**config.mk**
```make
export PLATFORM = asap7
export DESIGN_NAME = uart_rx
export DESIGN_NICKNAME = d
export VERILOG_FILES = /design/src/rtl/uart_rx.sv
export SDC_FILE = /design/constraint.sdc
export NUM_CORES = 1
export LEC_CHECK = 0
export ABC_AREA = 1
export BUFFER_PORTS_ARGS = -buffer_cell BUFx2_ASAP7_75t_R
export CAP_MARGIN = 0
export CORE_ASPECT_RATIO = 0.5
export CORE_MARGIN = 1
export CORE_UTILIZATION = 30
export CORNER = TC
export CTS_CLUSTER_SIZE = 10
export DETAILED_ROUTE_END_ITERATION = 7
export SYNTH_ARGS = -nofsm -noshare
export SYNTH_HDL_FRONTEND = slang
export SYNTH_SLANG_ARGS = --single-unit
```
**constraint.sdc**
```tcl
# times in ps, capacitances in fF
create_clock -name clk -period 780 [get_ports clk]
set_input_delay 78 -clock clk [delete_from_list [all_inputs] [get_ports clk]]
set_output_delay 78 -clock clk [all_outputs]
set_load 2 [all_outputs]
```
**src/rtl/uart_rx.sv**
```systemverilog
// ---------------------------------------------------------------------------
// uart_rx
//   UART 8N1 receiver. Oversamples the serial line with the system clock,
//   finds the middle of each bit from the start-bit falling edge and
//   recovers bytes LSB-first. Good bytes leave as a one-cycle strobe plus
//   data; a low stop bit produces a one-cycle framing-error strobe and no
//   byte. After a framing error (or reset) the receiver waits for the line
//   to go high before looking for another start bit, so a held-low break is
//   never decoded as a stream of 0x00 bytes.
//
// Parameters
//   CLKS_PER_BIT  system clocks per UART bit (legal 4..65535)
//
// Ports
//   clk           system clock, rising edge
//   rst           synchronous, active-high reset
//   rx_serial     asynchronous serial line, idle high
//   rx_dv         1-cycle strobe: rx_byte holds a newly received good byte
//   rx_byte[7:0]  last good byte, bit 0 = first data bit on the line
//   rx_frame_err  1-cycle strobe: stop bit sampled low
//   rx_busy       high whenever the FSM is not in IDLE
// ---------------------------------------------------------------------------
module uart_rx #(
  parameter int CLKS_PER_BIT = 87
) (
  input  logic       clk,
  input  logic       rst,
  input  logic       rx_serial,
  output logic       rx_dv,
  output logic [7:0] rx_byte,
  output logic       rx_frame_err,
  output logic       rx_busy
);

  localparam int HALF_BIT = (CLKS_PER_BIT - 1) / 2;
  localparam int CNT_W    = $clog2(CLKS_PER_BIT);

  localparam logic [CNT_W-1:0] CNT_HALF = CNT_W'(HALF_BIT);
  localparam logic [CNT_W-1:0] CNT_LAST = CNT_W'(CLKS_PER_BIT - 1);

  typedef enum logic [2:0] {
    WAIT_HIGH,
    IDLE,
    START,
    DATA,
    STOP
  } state_t;

  state_t           state;
  state_t           state_nxt;
  logic [CNT_W-1:0] clk_cnt;
  logic [CNT_W-1:0] clk_cnt_nxt;
  logic [2:0]       bit_idx;
  logic [2:0]       bit_idx_nxt;
  logic [7:0]       shift;
  logic [7:0]       shift_nxt;
  logic [7:0]       byte_nxt;
  logic             dv_nxt;
  logic             ferr_nxt;

  logic             rx_meta;
  logic             rx_sync;

  // Two-flop synchroniser for the asynchronous line. Both flops reset to the
  // idle level so that reset itself never looks like a falling edge.
  always_ff @(posedge clk) begin
    if (rst) begin
      rx_meta <= 1'b1;
      rx_sync <= 1'b1;
    end else begin
      rx_meta <= rx_serial;
      rx_sync <= rx_meta;
    end
  end

  // State register plus all datapath registers. Every value is computed in
  // the next-state block below, so this block only loads or clears them.
  // The outputs are registered, which puts the strobes one cycle after the
  // stop-bit sample.
  always_ff @(posedge clk) begin
    if (rst) begin
      state        <= WAIT_HIGH;
      clk_cnt      <= '0;
      bit_idx      <= '0;
      shift        <= '0;
      rx_byte      <= '0;
      rx_dv        <= 1'b0;
      rx_frame_err <= 1'b0;
    end else begin
      state        <= state_nxt;
      clk_cnt      <= clk_cnt_nxt;
      bit_idx      <= bit_idx_nxt;
      shift        <= shift_nxt;
      rx_byte      <= byte_nxt;
      rx_dv        <= dv_nxt;
      rx_frame_err <= ferr_nxt;
    end
  end

  // Next-state and datapath logic. The start bit is checked half a bit after
  // the falling edge; from then on every sample lands one full bit later, so
  // data and stop bits are all taken near their midpoints. A start bit that
  // is high again at its midpoint is a glitch and is silently dropped.
  always_comb begin
    state_nxt   = state;
    clk_cnt_nxt = clk_cnt;
    bit_idx_nxt = bit_idx;
    shift_nxt   = shift;
    byte_nxt    = rx_byte;
    dv_nxt      = 1'b0;
    ferr_nxt    = 1'b0;

    case (state)
      WAIT_HIGH: begin
        clk_cnt_nxt = '0;
        if (rx_sync) begin
          state_nxt = IDLE;
        end
      end

      IDLE: begin
        clk_cnt_nxt = '0;
        if (!rx_sync) begin
          state_nxt = START;
        end
      end

      START: begin
        if (clk_cnt == CNT_HALF) begin
          clk_cnt_nxt = '0;
          bit_idx_nxt = '0;
          state_nxt   = rx_sync ? IDLE : DATA;
        end else begin
          clk_cnt_nxt = clk_cnt + 1'b1;
        end
      end

      DATA: begin
        if (clk_cnt == CNT_LAST) begin
          clk_cnt_nxt        = '0;
          shift_nxt[bit_idx] = rx_sync;
          bit_idx_nxt        = bit_idx + 3'd1;
          if (bit_idx == 3'd7) begin
            state_nxt = STOP;
          end
        end else begin
          clk_cnt_nxt = clk_cnt + 1'b1;
        end
      end

      STOP: begin
        if (clk_cnt == CNT_LAST) begin
          clk_cnt_nxt = '0;
          if (rx_sync) begin
            byte_nxt  = shift;
            dv_nxt    = 1'b1;
            state_nxt = IDLE;
          end else begin
            // A low stop bit may be the start of a break; wait for the line
            // to recover before hunting for the next start bit.
            ferr_nxt  = 1'b1;
            state_nxt = WAIT_HIGH;
          end
        end else begin
          clk_cnt_nxt = clk_cnt + 1'b1;
        end
      end

      default: begin
        state_nxt = WAIT_HIGH;
      end
    endcase
  end

  assign rx_busy = (state != IDLE);

endmodule

```
==> impl_metrics.csv, run 1 <==
group,metric,value,unit
status,status,"complete, no violations",
die,dieArea,133,um2
die,top_level_ports,14,
place,gp_congestion,0.506,
worst_hold_path,min_path_type,"in2reg",
grt,grt_max_degree,25,
timing,layout_min_cycle_time,325,ps
yosys,yosysWarnings,1,
clock_tree,clk_path_buf_depth,2,
drt,drtIter0Drc,7,
grt,grt_pass1_wl,680,um
drt,via_count,1607,
power_and_ir_drop,p_total,0.000131,W
critical_path,cp_data_arrival_time,248,ps
timing,worst_slew_pin_slew,145,ps
die,rows,24,
timing,fin_tns_setup,0,ps
yosys,synth.distinct_cells,27,
die,core,86.1,um2
timing,hold_violations,0,
place,port_buffers,13,
drt,drt-vias-per-instance,5.91,
clock_tree,post_cts_resize_count,0,
place,place_hpwl,320,um
yosys,syn_avg_cell_area,0.127,um2
critical_path,crit_fanout,7,
timing,max_freq,3.07,GHz
clock_tree,cts.reportedPaths.clkPinSlew,22,ps
drt,detail-route-antenna-nets,0,
yosys,syn_area,26.7,um2
yosys,synth-seq-cells,33,
place,pre_cts_ws,498,ps
flow_run,drv_cap,0,
timing,final.setup.worst_slack,455,ps
clock_tree,htreeDepth,2,
timing,rsz0062_at_grt,"no",
grt,grt_usage,4.02,%
clock_tree,clock_latency,55,ps
power_and_ir_drop,p_leak,25.2,nW
timing,post-route-period-util,41.7,%
drt,drc,0,
timing,skew,3.07,ps
timing,relSlewSlack,54.8,%
die,die_w,15.3,um
timing,drv_slew,0,
critical_path,start_kind,"register",
drt,dr.pass1.iters,2,
power_and_ir_drop,powerDensity,4490,nW/um2
clock_tree,cts_num_sinks,33,
power_and_ir_drop,ir_drop,0.958,mV
die,die_h,8.67,um
grt,overflow,0,
critical_path,required,702,ps
yosys,synth_cells,211,
grt,grt_pass1_vias,1540,
layout,area_delta_synth_final,9.49,%
clock_tree,cts_buffers,5,
critical_path,path_class,"reg2out",
yosys,seq_area_frac_synth,36.0,%
die,start_util,31.0,%
layout,diodes,0,
timing,setup_viol,0,
drt,wl,404,um
clock_tree,cts_tree,"built",
yosys,synth.net_count,214,
layout,final_core_util,34.0,%
critical_path,cp-end-kind,"output pin",
layout,fin_nets,226,
clock_tree,cts_hold_buffers,0,
clock_tree,post-cts-setup-buffers,0,
drt,wire_per_inst,1.49,um
layout,drive_gt1_share,20.5,%
clock_tree,clockRootBuffer,"BUFx4",
timing,hold_slack,45.9,ps
report_power, final:
| part | internal, W | total (W) | switching (W) |
|---|---|---|---|
| Sequential | 0.0000536 | 0.0000595 | 0.00000592 |
| Combinational | 0.0000114 | 0.0000330 | 0.0000217 |
| Clock | 0.0000216 | 0.0000388 | 0.0000172 |
| Total | 0.0000865 | 0.000131 | 0.0000448 |
area by class of cell:
type,count,area [um2]
Timing Repair Buffer,13,0.948
Clock buffer,8,0.948
Tap cell,48,1.40
Fill cell,424,56.8
Multi-Input combinational cell,137,14.8
Sequential cell,33,9.62
Inverter,33,1.50
per-layer routing:
metal  share of wire (%)  vias to the layer above  track usage [%]  routed length (um)
M4                   5.9                       11             1.75                  24
M7                     0                        -                0                   0
M1                     -                      696                -                   -
M2                    45                      853             8.91                 183
M3                    46                       47             7.62                 185
M5                   2.7                        0             1.35                  11
M6                     0                        0                0                   0
worst max-delay path, cell delays in order (launching register included):
cell	delay [ps]
DFFHQNx1	91
INVx1	33
AND3x1	35
INVx1	10
BUFx2	22
sequential cells by signal, indices dropped and copies added (netlist names):
register and flops:
rx_dv 1, rx_byte 8, bit_idx 3, rx_sync 1, rx_meta 1, rx_frame_err 1, state 3, clk_cnt 7
shift 8
path summary, 6_finish.rpt:
check / start / to / slack [ps] / cells past startpoint
worst min-delay path: rx_serial / rx_meta / 46 / 2
worst min register to register: rx_meta / rx_sync / 47 / 1
worst max register to register: state[0] / clk_cnt[4] / 497 / 6
worst max-delay path: state[0] / rx_busy / 455 / 4
cells in the mapped netlist:
cell type,instances,share of area [%]
NAND3x1,9,5.4
AOI21x1,25,11
NOR3x2,1,1.1
INVx1,30,4.9
NAND2x2,1,0.55
NAND2x1,20,6.5
OA21x2,10,3.8
OR4x1,1,0.38
NOR3x1,2,1.2
AND2x2,2,0.65
AND4x1,1,0.38
OR3x1,2,0.65
XNOR2x2,2,1.2
OAI21x1,16,7.0
BUFx4f,2,0.87
INVx2,2,0.44
BUFx6f,1,0.55
AND2x4,1,0.55
INVx3,1,0.27
XOR2x2,3,1.8
NOR2x1,26,8.5
DFFHQNx1,33,36
BUFx2,4,1.1
AND3x1,7,2.3
BUFx3,1,0.33
OR2x2,2,0.65
AO21x1,6,2.0
through the flow:
stage | instance area [um2] | instances
after detailed placement | 28.3 | 264
after global placement | 28.3 | 264
after global routing | 29.3 | 272
after CTS | 29.3 | 272
final | 29.3 | 272
after floorplan | 26.7 | 211
layout by cell type, fill, tap and decap left out:
master and n:
AO21x1 6, AND2x2 2, NAND2x2 1, DFFHQNx1 33
AND3x1 7, XNOR2x2 2, OR2x2 2, XOR2x2 3
BUFx2 13, BUFx10 1, AND4x1 1, OAI21x1 16
AOI21x1 25, NAND2x1 20, OR3x1 2, OA21x2 10
NOR3x2 1, NOR3x1 2, INVx1 30, AND2x4 1
BUFx4 5, NOR2x1 26, BUFx4f 2, INVx2 2
OR4x1 1, NAND3x1 9, INVx3 1
logic make-up (layout without fill, tap and decap cells):
kind of cell | count (synthesis) | in the layout | synth area share [%]
AO/OA/AOI/OAI | 57 | 57 | 23.7
XOR/XNOR | 5 | 5 | 3.00
buffers and inverters | 41 | 54 | 8.46
flip-flops | 33 | 33 | 36.0
AND/OR/NAND/NOR | 75 | 75 | 28.9
Power figures use the tool's default switching activity.
==> inputs of run 2 (changes only) <==
==> constraint.sdc (replaced) <==
# times in ps, capacitances in fF
create_clock -name clk -period 320 [get_ports clk]
set_input_delay 32 -clock clk [delete_from_list [all_inputs] [get_ports clk]]
set_output_delay 32 -clock clk [all_outputs]
set_load 2 [all_outputs]
==> impl_metrics.csv, run 2 (same netlist as run 1, synthesis figures left out) <==
group,metric,value,unit
timing,fin_tns_setup,0,ps
clock_tree,post-cts-setup-buffers,0,
clock_tree,cts.reportedPaths.clkPinSlew,22,ps
drt,dr.pass1.iters,2,
layout,final_cell_mix,"33 x DFFHQNx1, 30 x INVx1, 26 x NOR2x1",
critical_path,required,368,ps
place,gp_congestion,0.508,
die,top_level_ports,14,
die,rows,24,
power_and_ir_drop,powerDensity,10500,nW/um2
grt,grt_max_degree,24,
clock_tree,cts_buffers,5,
status,status,"complete, no violations",
critical_path,cp_data_arrival_time,328,ps
die,core,86.1,um2
place,port_buffers,13,
clock_tree,clk_path_buf_depth,2,
critical_path,start_kind,"register",
critical_path,path_class,"reg2reg",
timing,drv_slew,0,
drt,wire_per_inst,1.45,um
layout,final_core_util,34.1,%
timing,layout_min_cycle_time,280,ps
power_and_ir_drop,ir_drop,1.82,mV
clock_tree,clock_latency,55,ps
layout,layout_commonest_cell,"DFFHQNx1",
critical_path,cp-end-kind,"register",
layout,largestRegisters,"rx_byte: 8 flops, shift: 8 flops, clk_cnt: 7 flops",
die,dieArea,133,um2
grt,grt_pass1_wl,713,um
clock_tree,cts_num_sinks,33,
timing,setup_viol,0,
layout,area_delta_synth_final,9.77,%
drt,wl,398,um
place,place_hpwl,304,um
critical_path,r2r_cells,6,
worst_hold_path,hold_depth,3,
grt,grt_pass1_vias,1647,
grt,overflow,0,
worst_hold_path,min_path_type,"in2reg",
timing,max_freq,3.57,GHz
timing,hold_violations,0,
clock_tree,htreeDepth,2,
flow_run,drv_cap,0,
clock_tree,cts_tree,"built",
drt,drtIter0Drc,13,
drt,detail-route-antenna-nets,0,
timing,post-route-period-util,87.6,%
drt,drc,0,
timing,skew,3.64,ps
grt,grt_usage,4.14,%
die,die_w,15.3,um
clock_tree,clockRootBuffer,"BUFx4",
timing,worst_slew_pin_slew,95.8,ps
layout,drive_gt1_share,21.6,%
critical_path,crit_fanout,7,
drt,via_count,1615,
power_and_ir_drop,p_leak,25.3,nW
drt,drt-vias-per-instance,5.87,
timing,rsz0062_at_grt,"no",
die,die_h,8.67,um
layout,diodes,0,
die,start_util,31.0,%
layout,fin_nets,229,
timing,relSlewSlack,70.1,%
critical_path,rrSetupSlack,40,ps
-- run 2: critical path, stage by stage, from the launching register on --
cell      delay [ps]
DFFHQNx1          90
NAND2x1           37
NOR2x1            23
NOR2x1            18
OAI21x1           26
OAI21x1           50
NOR2x1            25
-- run 2: layer usage --
layer | vias up | GRT usage, % | routed length, um
M1 | 702 | - | -
M2 | 856 | 9.60 | 180
M3 | 44 | 7.38 | 181
M4 | 13 | 1.75 | 25
M5 | 0 | 1.57 | 11
M6 | 0 | 0 | 0
M7 | - | 0 | 0
-- run 2: timing repair --
item,CTS,global route
hold buffers,1,0
endpoints found under the hold margin,1,0
resized for setup,0,0
endpoints found under the setup margin,0,0
-- run 2: worst paths after layout --
kind             from    endpoint
max          state[0]  clk_cnt[6]
min               rst     rx_sync
max reg2reg  state[0]  clk_cnt[6]
min reg2reg   rx_meta     rx_sync
-- run 2: power breakdown --
| group | total, W | switching, W | internal (W) |
|---|---|---|---|
| Combinational | 0.0000813 | 0.0000534 | 0.0000279 |
| Sequential | 0.000145 | 0.0000143 | 0.000131 |
| Clock | 0.0000813 | 0.0000431 | 0.0000382 |
-- run 2: final cells by class --
type | instances | area, um2
Timing Repair Buffer | 16 | 1.20
Tap cell | 48 | 1.40
Clock inverter | 1 | 0.0729
Fill cell | 413 | 56.7
Multi-Input combinational cell | 137 | 14.8
Inverter | 33 | 1.50
Clock buffer | 7 | 0.700
Sequential cell | 33 | 9.62
-- run 2: metrics by stage --
step	worst slack [ps]	hold WS (ps)	total power [W]	cells	area (um2)
detailed placement	41.7	46.6	0.000231	266	28.5
finish	39.6	6.22	0.000308	275	29.3
CTS	41.1	5.61	0.000309	275	29.3
floorplan	65.0	42.1	0.000229	211	26.7
global placement	44.6	45.9	0.000231	266	28.5
global route	27.7	7.74	0.000317	275	29.3
==> inputs of run 3 (changes only) <==
--- a/config.mk
+++ b/config.mk
@@ -14,6 +14,7 @@
 export CORNER = TC
 export CTS_CLUSTER_SIZE = 10
 export DETAILED_ROUTE_END_ITERATION = 7
+export MAX_ROUTING_LAYER = M5
 export SYNTH_ARGS = -nofsm -noshare
 export SYNTH_HDL_FRONTEND = slang
 export SYNTH_SLANG_ARGS = --single-unit
==> impl_metrics.csv, run 3 (same netlist as run 1, synthesis figures left out) <==
group,metric,value,unit
die,die_h,8.67,um
drt,dr_wl_m4,26,um
critical_path,cp_data_arrival_time,325,ps
timing,hold_violations,0,
grt,grt_pass1_vias,1602,
clock_tree,cts_num_sinks,33,
layout,layout_commonest_cell,"DFFHQNx1",
timing,rsz0062_at_grt,"no",
timing,setup_viol,0,
die,rows,24,
clock_tree,cts.reportedPaths.clkPinSlew,22,ps
power_and_ir_drop,ir_drop,1.95,mV
drt,via_count,1636,
die,start_util,31.0,%
timing,skew,3.51,ps
drt,drtIter0Drc,32,
critical_path,path_class,"reg2reg",
timing,drv_slew,0,
grt,grt_usage,5.31,%
place,gp_congestion,0.566,
timing,fin_tns_setup,0,ps
clock_tree,htreeDepth,2,
timing,post-route-period-util,88.0,%
drt,wl,401,um
clock_tree,clk_path_buf_depth,2,
drt,detail-route-antenna-nets,0,
clock_tree,cts_tree,"built",
timing,max_freq,3.55,GHz
timing,final.setup.worst_slack,38.4,ps
drt,wl_m3,183,um
grt,grt_pass1_wl,701,um
die,die_w,15.3,um
timing,worst_slew_pin_slew,96.7,ps
die,top_level_ports,14,
critical_path,start_kind,"register",
clock_tree,post-cts-setup-buffers,0,
flow_run,drv_cap,0,
drt,drt-vias-per-instance,5.95,
status,status,"complete, no violations",
die,dieArea,133,um2
timing,relSlewSlack,69.8,%
grt,grt_max_degree,24,
layout,fin_nets,229,
layout,fillCellCount,376,
power_and_ir_drop,powerDensity,10500,nW/um2
layout,final_cell_mix,"33 x DFFHQNx1, 30 x INVx1, 26 x NOR2x1",
drt,wl_m2,180,um
worst_hold_path,min_path_type,"in2reg",
die,core,86.1,um2
layout,area_delta_synth_final,9.77,%
layout,drive_gt1_share,21.6,%
drt,drc,0,
place,place_hpwl,307,um
timing,hold_slack,4.85,ps
power_and_ir_drop,p_leak,25.3,nW
critical_path,crit_fanout,8,
place,port_buffers,13,
clock_tree,clock_latency,55,ps
critical_path,required,363,ps
layout,diodes,0,
layout,largestRegisters,"rx_byte: 8 flops, shift: 8 flops, clk_cnt: 7 flops",
grt,overflow,0,
timing,layout_min_cycle_time,282,ps
drt,wire_per_inst,1.46,um
critical_path,cp-end-kind,"register",
drt,dr.pass1.iters,3,
clock_tree,clockRootBuffer,"BUFx4",
clock_tree,cts_buffers,5,
place,pre_cts_ws,40.9,ps
## run 3: cell counts in the layout (fill, tap and decap cells not counted)
No cell type changed its count.
## run 3: per-stage QoR
step                utilization (%)  instance area (um2)  total power (W)  cells
finish                         34.1                 29.3         0.000307    275
global route                   34.1                 29.3         0.000317    275
CTS                            34.1                 29.3         0.000309    275
detailed placement             33.1                 28.5         0.000231    266
global placement               33.1                 28.5         0.000231    266
floorplan                         -                 26.7         0.000229    211
## run 3: where the power goes
group          switching, W  internal [W]   total, W
Combinational     0.0000534     0.0000280  0.0000814
Clock             0.0000428     0.0000382  0.0000810
Sequential        0.0000144      0.000131   0.000145
Total              0.000111      0.000197   0.000307
## run 3: final timing paths
kind / start / endpoint / slack [ps] / cells after the start
worst min register to register: rx_meta / rx_sync / 46 / 1
worst min-delay path: rst / rx_sync / 5 / 3
worst max register to register: state[0] / state[2] / 38 / 6
worst max-delay path: state[0] / state[2] / 38 / 6
## run 3: worst max-delay path, stage by stage, from the launching register on
cell and delay, ps:
DFFHQNx1 93, NOR3x2 49, NAND2x1 34, OAI21x1 31, NOR2x1 30, NAND2x1 15
AOI21x1 14
## run 3: layout make-up
cell class | instances | area, um2 | share of cell area [%]
clock buffer | 7 | 0.700 | 2.39
clock inverter | 1 | 0.0729 | 0.249
inverter | 33 | 1.50 | 5.12
multi-input combinational | 137 | 14.8 | 50.6
sequential | 33 | 9.62 | 32.8
tap | 48 | 1.40 | 4.77
timing repair buffer | 16 | 1.20 | 4.08
## run 3: timing repair
item / 4_1_cts / 5_1_grt
endpoints found under the hold margin: 1 / 0
resized for setup: 0 / 0
hold buffers: 1 / 0
## run 3: metal layers
layer / part of all wire, % / global-route usage [%]
M2: 45 / 9.62
M3: 46 / 7.29
M4: 6.5 / 1.96
M5: 2.5 / 1.20
M6: 0 / -
M7: 0 / -
